## src/rtl/hazard_ctrl_unit.sv

```systemverilog
// Hazard and forwarding controller for the 5-stage RV32I pipeline: EX operand forwarding,
// load-use stalls, data-memory freeze and held redirects. Optional counters: HAZARD_PERF_EN.
module hazard_ctrl_unit #(
    parameter int REG_ADDR_W = 5,
    parameter int LOAD_LAT   = 1,
    parameter int CNT_W      = 32
) (
    input  logic                  clk,
    input  logic                  reset,
    input  logic [REG_ADDR_W-1:0] id_rs1,
    input  logic [REG_ADDR_W-1:0] id_rs2,
    input  logic                  id_uses_rs1,
    input  logic                  id_uses_rs2,
    input  logic [REG_ADDR_W-1:0] ex_rs1,
    input  logic [REG_ADDR_W-1:0] ex_rs2,
    input  logic [REG_ADDR_W-1:0] ex_rd,
    input  logic                  ex_mem_read,
    input  logic [REG_ADDR_W-1:0] mem_rd,
    input  logic                  mem_reg_write,
    input  logic [REG_ADDR_W-1:0] wb_rd,
    input  logic                  wb_reg_write,
    input  logic                  redirect,
    input  logic                  dmem_busy,
    output logic [1:0]            forward_a,
    output logic [1:0]            forward_b,
    output logic                  stall_pc,
    output logic                  stall_if_id,
    output logic                  stall_id_ex,
    output logic                  stall_ex_mem,
    output logic                  flush_if_id,
    output logic                  flush_id_ex,
    output logic                  bubble_mem_wb,
    output logic                  redirect_go
`ifdef HAZARD_PERF_EN
    ,
    output logic [CNT_W-1:0]      perf_lu_stalls,
    output logic [CNT_W-1:0]      perf_flushes,
    output logic [CNT_W-1:0]      perf_freeze_cycles
`endif
);

    localparam int LC_W = 3;
    localparam logic [LC_W-1:0] LU_RELOAD = LC_W'(LOAD_LAT - 1);

    typedef enum logic [1:0] {RUN, LU_STALL, FREEZE} state_t;

    state_t            state_q, state_d;
    logic [LC_W-1:0]   lu_cnt_q, lu_cnt_d;
    logic              pend_q, pend_d;
    logic              lu_hit, lu_bubble, freeze, take_redirect;

    logic [REG_ADDR_W-1:0] ex_rs [2];
    logic [1:0]            fwd   [2];

    assign ex_rs[0] = ex_rs1;
    assign ex_rs[1] = ex_rs2;

    // EX/MEM wins over MEM/WB; x0 is never forwarded.
    genvar gi;
    generate
        for (gi = 0; gi < 2; gi++) begin : g_fwd
            always_comb begin
                fwd[gi] = 2'b00;
                if (mem_reg_write && (mem_rd != '0) && (mem_rd == ex_rs[gi]))
                    fwd[gi] = 2'b10;
                else if (wb_reg_write && (wb_rd != '0) && (wb_rd == ex_rs[gi]))
                    fwd[gi] = 2'b01;
            end
        end
    endgenerate

    assign forward_a = fwd[0];
    assign forward_b = fwd[1];

    assign lu_hit = ex_mem_read && (ex_rd != '0) &&
                    ((id_uses_rs1 && (id_rs1 == ex_rd)) || (id_uses_rs2 && (id_rs2 == ex_rd)));

    always_comb begin
        state_d       = state_q;
        lu_cnt_d      = lu_cnt_q;
        pend_d        = pend_q;
        lu_bubble     = 1'b0;
        freeze        = 1'b0;
        take_redirect = 1'b0;
        case (state_q)
            RUN: begin
                if (dmem_busy) begin
                    freeze  = 1'b1;
                    pend_d  = redirect;
                    state_d = FREEZE;
                end else if (redirect) begin
                    take_redirect = 1'b1;
                end else if (lu_hit) begin
                    lu_bubble = 1'b1;
                    if (LOAD_LAT > 1) begin
                        lu_cnt_d = LU_RELOAD;
                        state_d  = LU_STALL;
                    end
                end
            end
            LU_STALL: begin
                // A freeze holds the remaining bubble count untouched.
                if (dmem_busy) begin
                    freeze = 1'b1;
                end else begin
                    lu_bubble = 1'b1;
                    lu_cnt_d  = lu_cnt_q - LC_W'(1);
                    if (lu_cnt_q == LC_W'(1))
                        state_d = RUN;
                end
            end
            FREEZE: begin
                if (dmem_busy) begin
                    freeze = 1'b1;
                    pend_d = pend_q | redirect;
                end else if (pend_q) begin
                    take_redirect = 1'b1;
                    pend_d        = 1'b0;
                    state_d       = RUN;
                end else begin
                    state_d = RUN;
                    if (redirect) begin
                        take_redirect = 1'b1;
                    end else if (lu_hit) begin
                        lu_bubble = 1'b1;
                        if (LOAD_LAT > 1) begin
                            lu_cnt_d = LU_RELOAD;
                            state_d  = LU_STALL;
                        end
                    end
                end
            end
            default: state_d = RUN;
        endcase
    end

    always_ff @(posedge clk or negedge reset) begin
        if (!reset) begin
            state_q  <= RUN;
            lu_cnt_q <= '0;
            pend_q   <= 1'b0;
        end else begin
            state_q  <= state_d;
            lu_cnt_q <= lu_cnt_d;
            pend_q   <= pend_d;
        end
    end

    // Control outputs are forced low while reset is asserted, without waiting for a clock.
    assign stall_pc      = reset & (freeze | lu_bubble);
    assign stall_if_id   = reset & (freeze | lu_bubble);
    assign stall_id_ex   = reset & freeze;
    assign stall_ex_mem  = reset & freeze;
    assign bubble_mem_wb = reset & freeze;
    assign flush_if_id   = reset & take_redirect;
    assign flush_id_ex   = reset & (take_redirect | lu_bubble);
    assign redirect_go   = reset & take_redirect;

`ifdef HAZARD_PERF_EN
    logic [CNT_W-1:0] lu_stalls_q, flushes_q, freeze_cycles_q;

    always_ff @(posedge clk or negedge reset) begin
        if (!reset) begin
            lu_stalls_q     <= '0;
            flushes_q       <= '0;
            freeze_cycles_q <= '0;
        end else begin
            if (lu_bubble)     lu_stalls_q     <= lu_stalls_q + CNT_W'(1);
            if (take_redirect) flushes_q       <= flushes_q + CNT_W'(1);
            if (dmem_busy)     freeze_cycles_q <= freeze_cycles_q + CNT_W'(1);
        end
    end

    assign perf_lu_stalls     = lu_stalls_q;
    assign perf_flushes       = flushes_q;
    assign perf_freeze_cycles = freeze_cycles_q;
`endif

endmodule

```

## config.mk

```make
export PLATFORM = ihp-sg13g2
export DESIGN_NAME = hazard_ctrl_unit
export DESIGN_NICKNAME = d
export VERILOG_FILES = /design/src/rtl/hazard_ctrl_unit.sv
export SDC_FILE = /design/constraint.sdc
export NUM_CORES = 1
export LEC_CHECK = 0
export BUFFER_PORTS_ARGS = -buffer_cell sg13g2_buf_2
export CAP_MARGIN = 20
export CORE_AREA = 20 20 83 86
export DETAILED_ROUTE_END_ITERATION = 16
export DIE_AREA = 0 0 103 106
export PLACE_DENSITY = 0.58
export SLEW_MARGIN = 5
export SYNTH_ARGS = -nofsm -noshare
export SYNTH_HDL_FRONTEND = slang
export SYNTH_SLANG_ARGS = --single-unit
```

## constraint.sdc

```tcl
create_clock -name clk -period 0.9 [get_ports clk]
set_clock_uncertainty 0.15 [all_clocks]
set_input_delay 0.135 -clock clk [delete_from_list [all_inputs] [get_ports clk]]
set_output_delay 0.135 -clock clk [all_outputs]
set_load 0.1 [all_outputs]
```

## ihp-sg13g2_excerpts/config.mk

```make
# Excerpt of ihp-sg13g2/config.mk
# The design's config.mk overrides what is set with ?=.
export DONT_USE_CELLS += \
sg13g2_lgcp_1 \
sg13g2_sighold \
sg13g2_slgcp_1 \
sg13g2_dfrbp_2
export CORE_MARGIN ?= 17.5
export PLACE_DENSITY ?= 0.65
export MIN_ROUTING_LAYER    ?= Metal2
export MAX_ROUTING_LAYER    ?= Metal5
```

## ihp-sg13g2_excerpts/tech.lef

```lef
# Excerpt of ihp-sg13g2/lef/sg13g2_tech.lef
LAYER Metal2
  TYPE ROUTING ;
  DIRECTION VERTICAL ;
  PITCH 0.48 ;
  WIDTH 0.20 ;
END Metal2
LAYER Metal3
  TYPE ROUTING ;
  DIRECTION HORIZONTAL ;
  PITCH 0.42 ;
  WIDTH 0.20 ;
END Metal3
LAYER Metal4
  TYPE ROUTING ;
  DIRECTION VERTICAL ;
  PITCH 0.48 ;
  WIDTH 0.20 ;
END Metal4
LAYER Metal5
  TYPE ROUTING ;
  DIRECTION HORIZONTAL ;
  PITCH 0.42 ;
  WIDTH 0.20 ;
END Metal5
# Excerpt of ihp-sg13g2/lef/sg13g2_stdcell.lef
SITE CoreSite
  CLASS CORE ;
  SIZE 0.48 BY 3.78 ;
END CoreSite
```

## ihp-sg13g2_excerpts/setRC.tcl

```tcl
# Excerpt of ihp-sg13g2/setRC.tcl
# kohm/um and pF/um, for estimates until the routed wires are extracted.
set_layer_rc -layer Metal2 -resistance 2.53519E-03 -capacitance 1.69121E-04
set_layer_rc -layer Metal3 -resistance 1.54329E-03 -capacitance 1.82832E-04
set_layer_rc -layer Metal4 -resistance 6.31424E-04 -capacitance 1.66454E-04
set_layer_rc -layer Metal5 -resistance 6.84051E-04 -capacitance 8.57431E-05
set_wire_rc -signal -resistance 2.07259E-03 -capacitance 1.73072E-04
set_wire_rc -clock -resistance 2.48603E-03 -capacitance 1.44812E-04
```

## ihp-sg13g2_excerpts/cells.lib

```liberty
/* An excerpt, not the whole library; the values are those that the flow read. It holds, for a
   selection of cell families, the type with the most instances after synthesis of run 1. Some cells
   of the worst setup path after layout of run 1 are included. Delay tables are given for some arcs
   of that path, cut to the rows and columns near its slews and loads. Where several tables fit an
   arc's edges, the slowest sets its delay; tables that set no delay on this path are left out. The
   other tables are samples, cut to their first index points. Everything else is left out. */
/* ihp-sg13g2/lib/sg13g2_stdcell_typ_1p20V_25C.lib */
library (sg13g2_stdcell_typ_1p20V_25C) {
  delay_model : table_lookup;
  capacitive_load_unit (1,pf);
  leakage_power_unit : "1pW";
  time_unit : "1ns";
  voltage_unit : "1V";
  nom_temperature : 25;
  nom_voltage : 1.2;
  operating_conditions (sg13g2_stdcell_typ_1p20V_25C) {
    process : 1;
    temperature : 25;
    voltage : 1.2;
  }
  power_lut_template (POWER_7x7ds1) {
    variable_1 : input_transition_time;
    variable_2 : total_output_net_capacitance;
  }
  lu_table_template (TIMING_DELAY_7x7ds1) {
    variable_1 : input_net_transition;
    variable_2 : total_output_net_capacitance;
  }
  cell (sg13g2_buf_1) {
    area : 7.2576;
    pin (X) {
      direction : "output";
      function : "A";
      timing () {
        related_pin : "A";
        timing_sense : positive_unate;
        timing_type : combinational;
        cell_fall (TIMING_DELAY_7x7ds1) {
          index_1 ("0.0186, 0.0966");
          index_2 ("0.001, 0.0234");
          values ( \
            "0.0526983, 0.107891", \
            "0.0854813, 0.142136" \
          );
        }
      }
    }
    pin (A) {
      direction : "input";
      capacitance : 0.00226339;
    }
  }
  cell (sg13g2_buf_8) {
    area : 23.5872;
    pin (X) {
      direction : "output";
      function : "A";
      timing () {
        related_pin : "A";
        timing_sense : positive_unate;
        timing_type : combinational;
        cell_fall (TIMING_DELAY_7x7ds1) {
          index_1 ("0.0186, 0.0966, 0.174");
          index_2 ("0.001, 0.1872, 0.312");
          values ( \
            "0.0630408, 0.128584, 0.164302", \
            "0.100198, 0.166951, 0.202729", \
            "0.124937, 0.193854, 0.229647" \
          );
        }
      }
    }
    pin (A) {
      direction : "input";
      capacitance : 0.00856578;
    }
  }
  cell (sg13g2_nor4_1) {
    area : 10.8864;
    cell_leakage_power : 99.7618;
    pin (Y) {
      direction : "output";
      function : "!(A+B+C+D)";
    }
    pin (A) {
      direction : "input";
      capacitance : 0.00298675;
    }
    pin (B) {
      direction : "input";
      capacitance : 0.003003;
    }
    pin (C) {
      direction : "input";
      capacitance : 0.00297233;
    }
    pin (D) {
      direction : "input";
      capacitance : 0.00283259;
    }
  }
  cell (sg13g2_nor4_2) {
    area : 21.7728;
    pin (Y) {
      direction : "output";
      function : "!(A+B+C+D)";
      timing () {
        related_pin : "B";
        timing_sense : negative_unate;
        timing_type : combinational;
        cell_rise (TIMING_DELAY_7x7ds1) {
          index_1 ("0.0186, 0.0966, 0.174");
          index_2 ("0.001, 0.0468");
          values ( \
            "0.106402, 0.381209", \
            "0.131772, 0.407908", \
            "0.148284, 0.429142" \
          );
        }
      }
    }
    pin (A) {
      direction : "input";
      capacitance : 0.00575888;
    }
    pin (B) {
      direction : "input";
      capacitance : 0.00571716;
    }
    pin (C) {
      direction : "input";
      capacitance : 0.00567206;
    }
    pin (D) {
      direction : "input";
      capacitance : 0.00553397;
    }
  }
  cell (sg13g2_o21ai_1) {
    area : 9.072;
    cell_leakage_power : 126.64;
    pin (Y) {
      direction : "output";
      function : "!((A1+A2)*B1)";
    }
    pin (A1) {
      direction : "input";
      capacitance : 0.00337155;
    }
    pin (A2) {
      direction : "input";
      capacitance : 0.0033406;
    }
    pin (B1) {
      direction : "input";
      capacitance : 0.00320963;
    }
  }
  cell (sg13g2_or4_1) {
    area : 14.5152;
    cell_leakage_power : 124.109;
    pin (X) {
      direction : "output";
      function : "(A+B+C+D)";
      timing () {
        related_pin : "A";
        timing_sense : positive_unate;
        timing_type : combinational;
        cell_fall (TIMING_DELAY_7x7ds1) {
          index_1 ("0.0186, 0.0966");
          index_2 ("0.001, 0.0234, 0.039");
          values ( \
            "0.186325, 0.273292, 0.314355", \
            "0.21251, 0.299456, 0.341238" \
          );
        }
      }
      internal_power () {
        related_pin : "D";
        rise_power (POWER_7x7ds1) {
          index_1 ("0.0186, 0.0966");
          index_2 ("0.001, 0.0234");
          values ( \
            "0.00600116, 0.00647207", \
            "0.00577278, 0.00613406" \
          );
        }
      }
    }
    pin (A) {
      direction : "input";
      capacitance : 0.00258785;
    }
    pin (B) {
      direction : "input";
      capacitance : 0.00249715;
    }
    pin (C) {
      direction : "input";
      capacitance : 0.00246439;
    }
    pin (D) {
      direction : "input";
      capacitance : 0.00238229;
    }
  }
  cell (sg13g2_xor2_1) {
    area : 14.5152;
    cell_leakage_power : 184.817;
    pin (X) {
      direction : "output";
      function : "(A^B)";
      timing () {
        related_pin : "B";
        timing_sense : positive_unate;
        timing_type : combinational;
        when : "!A";
        cell_fall (TIMING_DELAY_7x7ds1) {
          index_1 ("0.0186, 0.0966, 0.174");
          index_2 ("0.001, 0.0234");
          values ( \
            "0.0809645, 0.141876", \
            "0.112178, 0.174534", \
            "0.133433, 0.197358" \
          );
        }
      }
      internal_power () {
        related_pin : "B";
        rise_power (POWER_7x7ds1) {
          index_1 ("0.0186, 0.0966");
          index_2 ("0.001, 0.0234");
          values ( \
            "0.00742155, 0.00698425", \
            "0.00669373, 0.00663575" \
          );
        }
      }
    }
    pin (A) {
      direction : "input";
      capacitance : 0.00574527;
    }
    pin (B) {
      direction : "input";
      capacitance : 0.00513561;
    }
  }
}
```

; Word-level counts from Yosys, hierarchy flattened
; Index checks and enable logic that the tools add are counted.
[totals]
output_inout_bits = 12
wordCells = 71
ff_bits = 6
input_bits = 44
[classes]
n_reduce_logical = 20
add_sub_neg = 1
n_mux = 26
bitwise_logic = 8
eq_ne = 13
[ops]
columns = cell, n
row1 = equality test 5 bit, 6
row2 = 2-to-1 mux 1 bit, 16
row3 = nonzero test 5 bit, 3
row4 = 2-to-1 mux 2 bit, 6
row5 = logical AND 1 bit, 10
row6 = inequality test 2 bit (second input constant), 4
row7 = one-hot mux 2 bit (3 select lines), 1
row8 = bitwise AND 1 bit, 4
row9 = one-hot mux 1 bit (2 select lines), 2
row10 = AND reduction 2 bit, 2
row11 = AND reduction 4 bit, 1
row12 = equality test 3 x 1 -> 1 bit (second input constant), 1
row13 = bitwise OR 1 bit, 3
row14 = one-hot mux 1 bit (3 select lines), 1
row15 = OR reduction 3 bit, 1
row16 = subtractor 3 x 1 -> 3 bit (second input constant), 1
row17 = equality test 2 x 1 -> 1 bit (second input constant), 1
row18 = equality test 2 bit (second input constant), 1
row19 = zero test 2 bit, 1
row20 = nonzero test 2 bit, 1
row21 = logical OR 1 bit, 1
row22 = NOT 1 bit, 1

; Logic depth before layout (Yosys ltp)
; Gate-level depths: netlist of run 1.
[depth]
ltp_word = 11
ltp_mapped = 5
ltp_nobuf = 4

; Worst setup path after synthesis of run 1
; Ideal clock, no wire load.
[synth_timing]
path_kind = input to output
start = in mem_rd[2]
end = out forward_a[0]
arrival_ns = 2.543
stages = 4
setup_slack_ns = -1.928
t_required_ns = 0.615
path_buffers = 0
cell_sequence = xnor2_1 -> nand3_1 -> nor4_1 -> nor4_1
[synth_between]
elab_chain_cells = 4
word_cells_on_any_way = 5
classes_between = eq/ne: 1 / mux: 1 / reduce/logical: 3
[synth_lines]
columns = item, line_no
row1 = start: declaration, 18  ; input logic [REG_ADDR_W-1:0] mem_rd,
row2 = nonzero test 5 bit, 64  ; if (mem_reg_write && (mem_rd != '0) && (mem_rd == ex_rs[gi]))
row3 = logical AND 1 bit, 64
row4 = logical AND 1 bit *, 64
row5 = 2-to-1 mux 2 bit *, 64
row6 = end: declaration, 24  ; output logic [1:0] forward_a,
; Every way passes the cells marked *; elsewhere a longest branch is shown, timed or not.

; Worst setup path after layout of run 1
[layout_timing]
start = in wb_rd[4]
end = out forward_a[0]
[layout_between]
elab_chain_cells = 5
word_cells_on_any_way = 6
classes_between = eq/ne: 1 / mux: 2 / reduce/logical: 3
[layout_lines]
columns = item, line_no
row1 = start: declaration, 20  ; input logic [REG_ADDR_W-1:0] wb_rd,
row2 = nonzero test 5 bit, 66  ; else if (wb_reg_write && (wb_rd != '0) && (wb_rd == ex_rs[gi]))
row3 = logical AND 1 bit, 66
row4 = logical AND 1 bit *, 66
row5 = 2-to-1 mux 1 bit *, 66
row6 = 2-to-1 mux 2 bit *, 64
; Marks and branches as above.

; Use of the excerpt's cells after synthesis of run 1
[synth_cell_usage]
columns = cell, n, area_um2
row1 = xor2_1, 22, 319.3
row2 = nor4_1, 6, 65.3
row3 = o21ai_1, 6, 54.4
row4 = or4_1, 5, 72.6
row5 = buf_1, 5, 36.3
row6 = other types (10), 26, 350.1
row7 = total, 70, 898.1

; Slew, load and delay along the final worst setup path of run 1
; With extracted wires. A load is pins plus wire; the timer also models wire resistance, so a delay can differ from the table's value at that load.
[layout_path_start]
path_kind = input to output
port_arrival_ns = 0.1350
[layout_path_arcs]
columns = cell, arc, edges, wire_delay_in_ns, in_slew_ns, fanout, output_load_pF, cell_delay_ns
row1 = buf_8, A -> X, fall -> fall, 0.0002, 0.0005, 2, 0.0100, 0.0576
row2 = buf_1, A -> X, fall -> fall, 0.0001, 0.0188, 2, 0.0177, 0.0938
row3 = xor2_1, B -> X, fall -> fall, 0.0002, 0.0629, 1, 0.0047, 0.1089
row4 = or4_1, A -> X, fall -> fall, 0.0000, 0.0571, 1, 0.0075, 0.2243
row5 = nor4_2, B -> Y, fall -> rise, 0.0001, 0.0544, 1, 0.0187, 0.2245
row6 = buf_16, A -> X, rise -> rise, 0.0002, 0.2104, 1, 0.1022, 0.1470
[layout_path_end]
arrival_ns = 0.9934
t_required_ns = 0.6150
setup_slack_ns = -0.3784

==> results.tsv, run 1 <==
stage	metric	value	unit
synth	sequential fraction of the synthesis area	10.9	%
drt	WL/cell	26.9	um
synth	Post-Syn Nets	114	
power_and_ir_drop	Final Power	0.727	mW
synth	Avg Cell Area, Syn	12.8	um^2
flow_run	max cap viols	0	
power_and_ir_drop	Power Density	278	nW/um^2
die	Taps Inserted	0	
synth	count leader, synth	xor2_1	
finish	area grow syn2layout	191	%
global_route	gr usage total	4.91	%
timing	max_slew headroom	91.6	%
finish	n_diodes	0	
synth	mapped cell area	898	um^2
timing	max-fanout violation count	0	
drt	ANT nets after route	0	
setup_path	CP Cell Sequence	buf_8, buf_1, xor2_1, or4_1, nor4_2, buf_16	
clock_network	sink count of the clock tree	2	
clock_network	CTS tree	built	
global_route	first-pass GRT wire length	5700	um
timing	RSZ-0062 raised after global routing	yes	
power_and_ir_drop	Pleak	116	nW
setup_path	Crit. End Element	primary output	
setup_path	Critical Path RT	0.61	ns
die	starting density of the core	23.8	%
setup_path	Startpoint Class	input port	
clock_network	H-tree depth	1	
timing	Final setup viols	9	
setup_path	kind of critical path	input port to primary output	
placement	Port Buffers	55	
hold_path	Hold Path Class	input port to register	
timing	Slew @ Worst Pin	0.210	ns
setup_path	slowest CP cell	or4_1	
synth	Synth cell types	15	
synth	commonest cells in the netlist	22 x xor2_1, 8 x xnor2_1, 6 x nor4_1, 6 x o21ai_1	
run_status	failing checks	setup timing	
synth	Synth Register Bits	2	
clock_network	worst-skew pair later-pin latency	0.13	ns
placement	routability congestion estimate	0.612	
drt	via count	770	
setup_path	crit path DAT	0.99	ns
clock_network	clock buffer depth	2	
synth	post-synthesis instance total	70	
finish	filler cell count	167	
die	chip height	106	um
finish	post-layout instance area	2610	um^2
setup_path	Critical Path Start	wb_rd[4]	
clock_network	clk root buf	buf_2	
placement	placed inst area	2100	um^2
global_route	pin count of the biggest net entering global routing	5	
power_and_ir_drop	worst vdd ir	1570	uV
drt	Vias/cell	4.87	
global_route	vias in the first global route	824	
clock_network	Clk pin slew, worst setup/hold paths	0.03	ns
synth	post-synth top area cell	xor2_1	
synth	Synth top area share	35.6	%
die	DIE AREA	10900	um^2
hold_path	Hold Startpoint	dmem_busy	
setup_path	slowest cell delay on critical path	0.22	ns
drt	first-iteration detailed-routing DRC count	44	
finish	Reg area	102	um^2
timing	Slew Viols, Final	0	
finish	Final #Nets	204	
clock_network	Num CTS Buffers	3	
timing	fin crit share	142	%
global_route	initial antenna violation count	0	
synth	ranking of synthesized cells by area	xor2_1 36%, xnor2_1 13%, dfrbpq_1 11%	
setup_path	Crit Path Max Fanout	2	
placement	pre-CTS setup slack	-0.455	ns
finish	Multi-input gate area	816	um^2
finish	share of cells above drive strength 1	51.9	%
synth	Syn. warnings	1	
timing	crit path time final	1.28	ns
drt	DRC Markers	0	
die	Die Wd	103	um
drt	final wirelength	4250	um
timing	Final WS setup	-0.378	ns
drt	drt first pass iters	4	
timing	FMAX	782	MHz
setup_path	RR Startpoint	pend_q	
synth	Primary FF master, synth	dfrbpq_1	
die	core area	3770	um^2
timing	Min Hold Slack	0.0403	ns
global_route	total global routing overflow	0	
timing	Fin. Hold Viols	0	
die	# rows	16	
die	Top-Level Pins	56	
run_status	status	complete, but fails checks	
## metal layers
metal	track usage [%]	wire, um	up-vias
Metal5	0	0	-
Metal4	0	48	0
Metal3	8.13	1880	11
Metal1	-	-	419
Metal2	12.1	2330	340
## worst paths after layout
path                       slack, ns  depth (start not counted)      endpoint
setup / recovery               -0.38                          6  forward_a[0]
hold reg to reg                 0.23                          3        pend_q
max in group asynchronous       0.44                          2        pend_q
min in group asynchronous       0.13                          2    state_q[1]
hold / removal                  0.04                          2    state_q[1]
setup reg to reg                0.12                          5        pend_q
## cells in the final DEF (no fill, tap or decap)
cell / count
and2_1: 2
dfrbpq_2: 2
or2_1: 3
or4_1: 5
buf_8: 7
nor4_1: 1
inv_4: 1
nand3_1: 2
xnor2_1: 8
nand2_2: 1
nand2_1: 1
buf_16: 21
buf_2: 43
o21ai_1: 6
nor4_2: 5
nand2b_1: 3
a22oi_1: 1
xor2_1: 22
inv_8: 1
buf_1: 22
a21oi_2: 1
## registers in the layout (all words and copies together), names as in the netlist
name	cells
state_q	1
pend_q	1
## logic make-up after synthesis
| family | share of synthesized area (%) |
|---|---|
| compound gates | 8.28 |
| buf+inv | 5.25 |
| flops | 10.9 |
| xor+xnor | 48.5 |
| simple gates | 27.1 |
## final cells by class
| cell class | count | share of cell area, % |
|---|---|---|
| clock buffers | 3 | 1.04 |
| inverters | 2 | 1.11 |
| multi-input cells | 61 | 31.2 |
| flip-flops and latches | 2 | 3.89 |
| repair buffers | 90 | 62.7 |
## where the power goes
part	switching, mW	total, mW	internal (mW)
combinational	0.201	0.501	0.299
sequential	0.00235	0.130	0.127
clock	0.0315	0.0962	0.0646
## worst max-delay path, delay by kind of cell
kind / cells / cell delay [ns]
buffers and inverters: 3 / 0.30
AND/OR/NAND/NOR: 2 / 0.44
XOR/XNOR: 1 / 0.11
## per-stage QoR
stage | util [%] | setup TNS, ns | std cells
floorplan | - | -5.01 | 70
global placement | 55.6 | -2.49 | 152
detailed placement | 55.6 | -2.68 | 152
CTS | 62.9 | -2.64 | 157
global route | 69.3 | -3.05 | 158
finish | 69.3 | -2.56 | 158
## repair_timing
| action | 4_1_cts | 5_1_grt |
|---|---|---|
| setup buffers | 2 | 2 |
| gates resized for setup | 20 | 18 |
| hold buffers | 0 | 0 |
| endpoints found under the setup margin | 12 | 12 |
| pin swaps | 14 | 14 |
Note: power is estimated with default switching activity, not from simulation.
==> run 2: changes to the inputs <==
--- a/config.mk
+++ b/config.mk
@@ -11,7 +11,8 @@
 export DETAILED_ROUTE_END_ITERATION = 16
 export DIE_AREA = 0 0 103 106
 export PLACE_DENSITY = 0.58
-export SLEW_MARGIN = 5
+export REMOVE_ABC_BUFFERS = 1
+export SKIP_LAST_GASP = 1
 export SYNTH_ARGS = -nofsm -noshare
 export SYNTH_HDL_FRONTEND = slang
 export SYNTH_SLANG_ARGS = --single-unit
==> results.tsv, run 2 (synthesis results as in run 1) <==
stage	metric	value	unit	change
run_status	status	complete, but fails checks		
run_status	failing checks	setup timing		
power_and_ir_drop	Pleak	120	nW	+3.8%
clock_network	clk root buf	buf_2		
setup_path	Startpoint Class	input port		
timing	Fin. Hold Viols	0		unchanged
setup_path	kind of critical path	input port to primary output		
finish	share of cells above drive strength 1	52.3	%	+0.36 points
timing	Slew Viols, Final	0		unchanged
clock_network	CTS tree	built		
global_route	first-pass GRT wire length	6030	um	+5.8%
drt	drt first pass iters	4		unchanged
timing	RSZ-0062 raised after global routing	yes		
drt	WL/cell	27.0	um	+0.28%
clock_network	sink count of the clock tree	2		unchanged
timing	max_slew headroom	93.6	%	+2.0 points
finish	n_diodes	0		unchanged
finish	final cell count without fillers	155		-1.9%
global_route	initial antenna violation count	0		unchanged
timing	Final setup viols	9		unchanged
finish	commonest non-fill, non-tap cell in the layout	buf_2		
finish	most frequent cells in the layout	44 x buf_2, 22 x xor2_1, 18 x buf_1, 17 x buf_16, 9 x buf_8		
die	Taps Inserted	0		unchanged
clock_network	clock buffer depth	2		unchanged
global_route	vias in the first global route	812		-1.5%
setup_path	Critical Path RT	0.61	ns	about the same
drt	Metal4 routed WL	44	um	-8.3%
die	DIE AREA	10900	um^2	unchanged
timing	Min Hold Slack	0.0403	ns	-0.0000543 ns
timing	Final WS setup	-0.359	ns	+0.0191 ns
timing	Slew @ Worst Pin	0.160	ns	-0.0502 ns
die	Top-Level Pins	56		unchanged
die	# rows	16		unchanged
placement	placed inst area	1970	um^2	-5.9%
die	core area	3770	um^2	unchanged
drt	DRC Markers	0		unchanged
drt	ANT nets after route	0		unchanged
finish	area grow syn2layout	176	%	
drt	via count	782		+1.6%
power_and_ir_drop	Power Density	284	nW/um^2	+2.1%
timing	fin crit share	140	%	-2.1 points
drt	final wirelength	4180	um	-1.6%
clock_network	CTS Hold Bufs	0		unchanged
global_route	pin count of the biggest net entering global routing	5		unchanged
setup_path	Crit. End Element	primary output		
drt	Vias/cell	5.05		+3.5%
die	chip height	106	um	unchanged
setup_path	Crit Path Max Fanout	3		+1
drt	Metal3 routed WL	2130	um	+13%
hold_path	Hold Path Class	input port to register		
drt	first-iteration detailed-routing DRC count	69		+57%
finish	Final #Nets	201		-1.5%
power_and_ir_drop	worst vdd ir	4630	uV	+190%
timing	FMAX	794	MHz	+1.5%
die	starting density of the core	23.8	%	unchanged
timing	max-fanout violation count	0		unchanged
placement	Port Buffers	55		unchanged
finish	biggest regs	pend_q x1, state_q x1		
global_route	total global routing overflow	0		unchanged
clock_network	H-tree depth	1		unchanged
placement	dpl hpwl	3330	um	
placement	dpl cells	150		-1.3%
clock_network	worst-skew pair later-pin latency	0.13	ns	about the same
setup_path	crit path DAT	0.97	ns	-0.02 ns
global_route	gr usage total	5.33	%	+0.41 points
flow_run	max cap viols	0		unchanged
clock_network	Num CTS Buffers	3		unchanged
timing	crit path time final	1.26	ns	-0.0191 ns
finish	post-layout instance area	2470	um^2	-5.3%
clock_network	Clk pin slew, worst setup/hold paths	0.02	ns	about the same
placement	routability congestion estimate	0.587		-4.0%
finish	Core Util, Final	65.6	%	-3.7 points
drt	WL Metal2	2010	um	-14%
die	Die Wd	103	um	unchanged
## run 2: power breakdown
part | internal (mW) | switching, mW | total (mW)
Sequential | 0.125 | 0.00242 | 0.127
Clock | 0.0647 | 0.0380 | 0.103
Combinational | 0.275 | 0.197 | 0.472
## run 2: path summary, 6_finish.rpt
path	from	endpoint	slack (ns)	cells past startpoint
worst max-delay path	wb_rd[0]	forward_a[0]	-0.36	7
worst min-delay path	dmem_busy	state_q[1]	0.04	2
worst max register to register	pend_q	pend_q	0.16	4
worst min register to register	state_q[1]	pend_q	0.20	2
max in group asynchronous	reset	state_q[1]	0.37	3
min in group asynchronous	reset	pend_q	0.21	3
## run 2: metal layers
metal | global-route usage, % | vias to the layer above | share of wire [%]
Metal1 | - | 410 | -
Metal2 | 12.6 | 359 | 48
Metal3 | 9.22 | 13 | 51
Metal4 | 0 | 0 | 1.1
Metal5 | 0 | - | 0
## run 2: metrics by stage
step / TNS, ns / total power, mW / setup slack, ns
floorplan: -11.10 / 0.286 / -1.93
global placement: -2.65 / 0.493 / -0.375
detailed placement: -2.76 / 0.499 / -0.380
CTS: -2.52 / 0.656 / -0.376
global route: -3.00 / 0.734 / -0.417
finish: -2.48 / 0.702 / -0.359
## run 2: final cells by class
cell class                      count  area, um^2
Inverter                            2        18.1
Sequential cell                     2        98.0
Timing Repair Buffer               87        1520
Fill cell                         169        1300
Clock buffer                        3        27.2
Multi-Input combinational cell     61         816
## run 2: what timing repair did
action	CTS	global route
setup endpoints to repair	12	11
pin swaps	22	13
resized for setup	22	16
setup buffers	2	3
## run 2: critical path: stages
cell and delay, ns:
buf_2 0.08, or4_1 0.08, o21ai_1 0.08, or4_1 0.22, nor4_1 0.15, buf_2 0.13
buf_16 0.09
==> run 3: changes to the inputs <==
==> constraint.sdc (replaced) <==
create_clock -name clk -period 0.9 [get_ports clk]
set_clock_uncertainty 0.15 [all_clocks]
set_input_delay 0.18 -clock clk [delete_from_list [all_inputs] [get_ports clk]]
set_output_delay 0.18 -clock clk [all_outputs]
set_load 0.1 [all_outputs]
==> results.tsv, run 3 (synthesis results as in run 1) <==
stage	metric	value	unit	change
run_status	status	complete, but fails checks		
run_status	failing checks	setup timing		
clock_network	Clk pin slew, worst setup/hold paths	0.03	ns	about the same
hold_path	Hold Path Class	input port to register		
drt	ANT nets after route	0		unchanged
placement	routability congestion estimate	0.589		+0.31%
setup_path	Critical Path RT	0.57	ns	-0.04 ns
timing	max_slew headroom	93.5	%	-0.13 points
drt	Metal4 routed WL	97	um	+120%
finish	area grow syn2layout	192	%	
drt	Top Metal Used	Metal4		
drt	Vias/cell	5.20		+3.0%
die	Die Wd	103	um	unchanged
drt	WL/cell	29.5	um	+9.4%
finish	most frequent cells in the layout	40 x buf_2, 22 x xor2_1, 21 x buf_1, 20 x buf_16, 10 x buf_8		
finish	n_diodes	0		unchanged
timing	final setup TNS	-3.54	ns	-1.05 ns
timing	crit path time final	1.40	ns	+0.141 ns
clock_network	clock buffer depth	2		unchanged
die	chip height	106	um	unchanged
placement	dpl hpwl	3480	um	+4.5%
finish	Final #Nets	204		+1.5%
drt	WL Metal2	2350	um	+17%
setup_path	crit path DAT	1.07	ns	+0.10 ns
timing	Final WS setup	-0.500	ns	-0.141 ns
drt	final wirelength	4670	um	+12%
global_route	vias in the first global route	848		+4.4%
timing	Fin. Hold Viols	0		unchanged
global_route	pin count of the biggest net entering global routing	4		-1
die	DIE AREA	10900	um^2	unchanged
drt	via count	821		+5.0%
setup_path	Crit. End Element	primary output		
timing	RSZ-0062 raised after global routing	yes		
clock_network	clk root buf	buf_2		
timing	fin crit share	156	%	+16 points
placement	placed inst area	2070	um^2	+4.7%
timing	Final setup viols	9		unchanged
timing	Slew @ Worst Pin	0.164	ns	+0.00328 ns
die	Taps Inserted	0		unchanged
clock_network	H-tree depth	1		unchanged
die	core area	3770	um^2	unchanged
power_and_ir_drop	worst vdd ir	932	uV	-80%
setup_path	Startpoint Class	input port		
timing	max-fanout violation count	0		unchanged
die	# rows	16		unchanged
finish	commonest non-fill, non-tap cell in the layout	buf_2		
timing	Slew Viols, Final	0		unchanged
drt	DRC Markers	0		unchanged
drt	drt first pass iters	4		unchanged
power_and_ir_drop	Power Density	283	nW/um^2	-0.19%
clock_network	sink count of the clock tree	2		unchanged
timing	FMAX	714	MHz	-10%
setup_path	Crit Path Max Fanout	2		-1
die	starting density of the core	23.8	%	unchanged
flow_run	max cap viols	0		unchanged
power_and_ir_drop	Pleak	117	nW	-2.8%
clock_network	Num CTS Buffers	3		unchanged
finish	Reg area	99.8	um^2	+1.9%
global_route	first-pass GRT wire length	6660	um	+10%
finish	Multi-input gate area	806	um^2	-1.3%
drt	first-iteration detailed-routing DRC count	52		-25%
finish	Core Util, Final	69.5	%	+3.9 points
die	Top-Level Pins	56		unchanged
finish	share of cells above drive strength 1	51.3	%	-0.99 points
clock_network	CTS tree	built		
placement	Port Buffers	55		unchanged
global_route	initial antenna violation count	0		unchanged
finish	filler cell count	158		-6.5%
global_route	total global routing overflow	0		unchanged
drt	Metal3 routed WL	2220	um	+4.5%
finish	post-layout instance area	2620	um^2	+5.9%
global_route	gr usage total	5.91	%	+0.59 points
clock_network	worst-skew pair later-pin latency	0.13	ns	about the same
finish	biggest regs	pend_q x1, state_q x1		
setup_path	kind of critical path	input port to primary output		
==> run 3: changes by cell type in the layout (fill, tap and decap cells not counted), sizes merged <==
cell	delta
buf	+3
==> run 3: final timing paths <==
check | depth (start not counted) | start | slack [ns] | end
max in group asynchronous | 3 | reset | 0.37 | pend_q
min | 3 | dmem_busy | 0.13 | state_q[1]
max reg2reg | 5 | state_q[1] | 0.10 | pend_q
min reg2reg | 2 | state_q[1] | 0.21 | pend_q
max | 7 | mem_rd[2] | -0.50 | forward_b[0]
min in group asynchronous | 3 | reset | 0.20 | state_q[1]
==> run 3: metrics by stage <==
stage                     setup slack, ns  instances  hold WS [ns]  power, mW
final                              -0.500        158         0.133      0.743
after detailed placement           -0.487        152         0.181      0.521
after CTS                          -0.466        156         0.133      0.706
after floorplan                     -2.02         65        0.0622      0.286
after global routing               -0.522        158         0.140      0.770
after global placement             -0.465        152         0.177      0.512
==> run 3: metal layers <==
metal / GRT usage, % / vias to the layer above
Metal5: 0 / -
Metal4: 0.230 / 0
Metal3: 9.18 / 25
Metal2: 15.2 / 377
Metal1: - / 419
==> run 3: report_power, final <==
group | total (mW) | internal (mW) | switching, mW
clock network | 0.103 | 0.0648 | 0.0383
registers | 0.128 | 0.126 | 0.00215
logic | 0.511 | 0.302 | 0.209
total | 0.743 | 0.493 | 0.249
==> run 3: cell type report <==
type	count	area share [%]
clock buffer	3	1.04
inverter	2	1.11
multi-input combinational	61	30.7
sequential	2	3.81
timing repair buffer	90	63.3
==> run 3: critical path: stages <==
cell     delay [ns]
buf_16         0.06
or4_1          0.20
o21ai_1        0.16
nor4_2         0.09
nor4_1         0.16
buf_2          0.13
buf_16         0.09
==> run 3: timing repair <==
item                       CTS  global route
hold buffers                 0             0
hold endpoints to repair     0             0
resized for setup           36            10
setup endpoints to repair   12            12
setup buffers                3             3
pin swaps                   25            10
gates cloned                 0             0
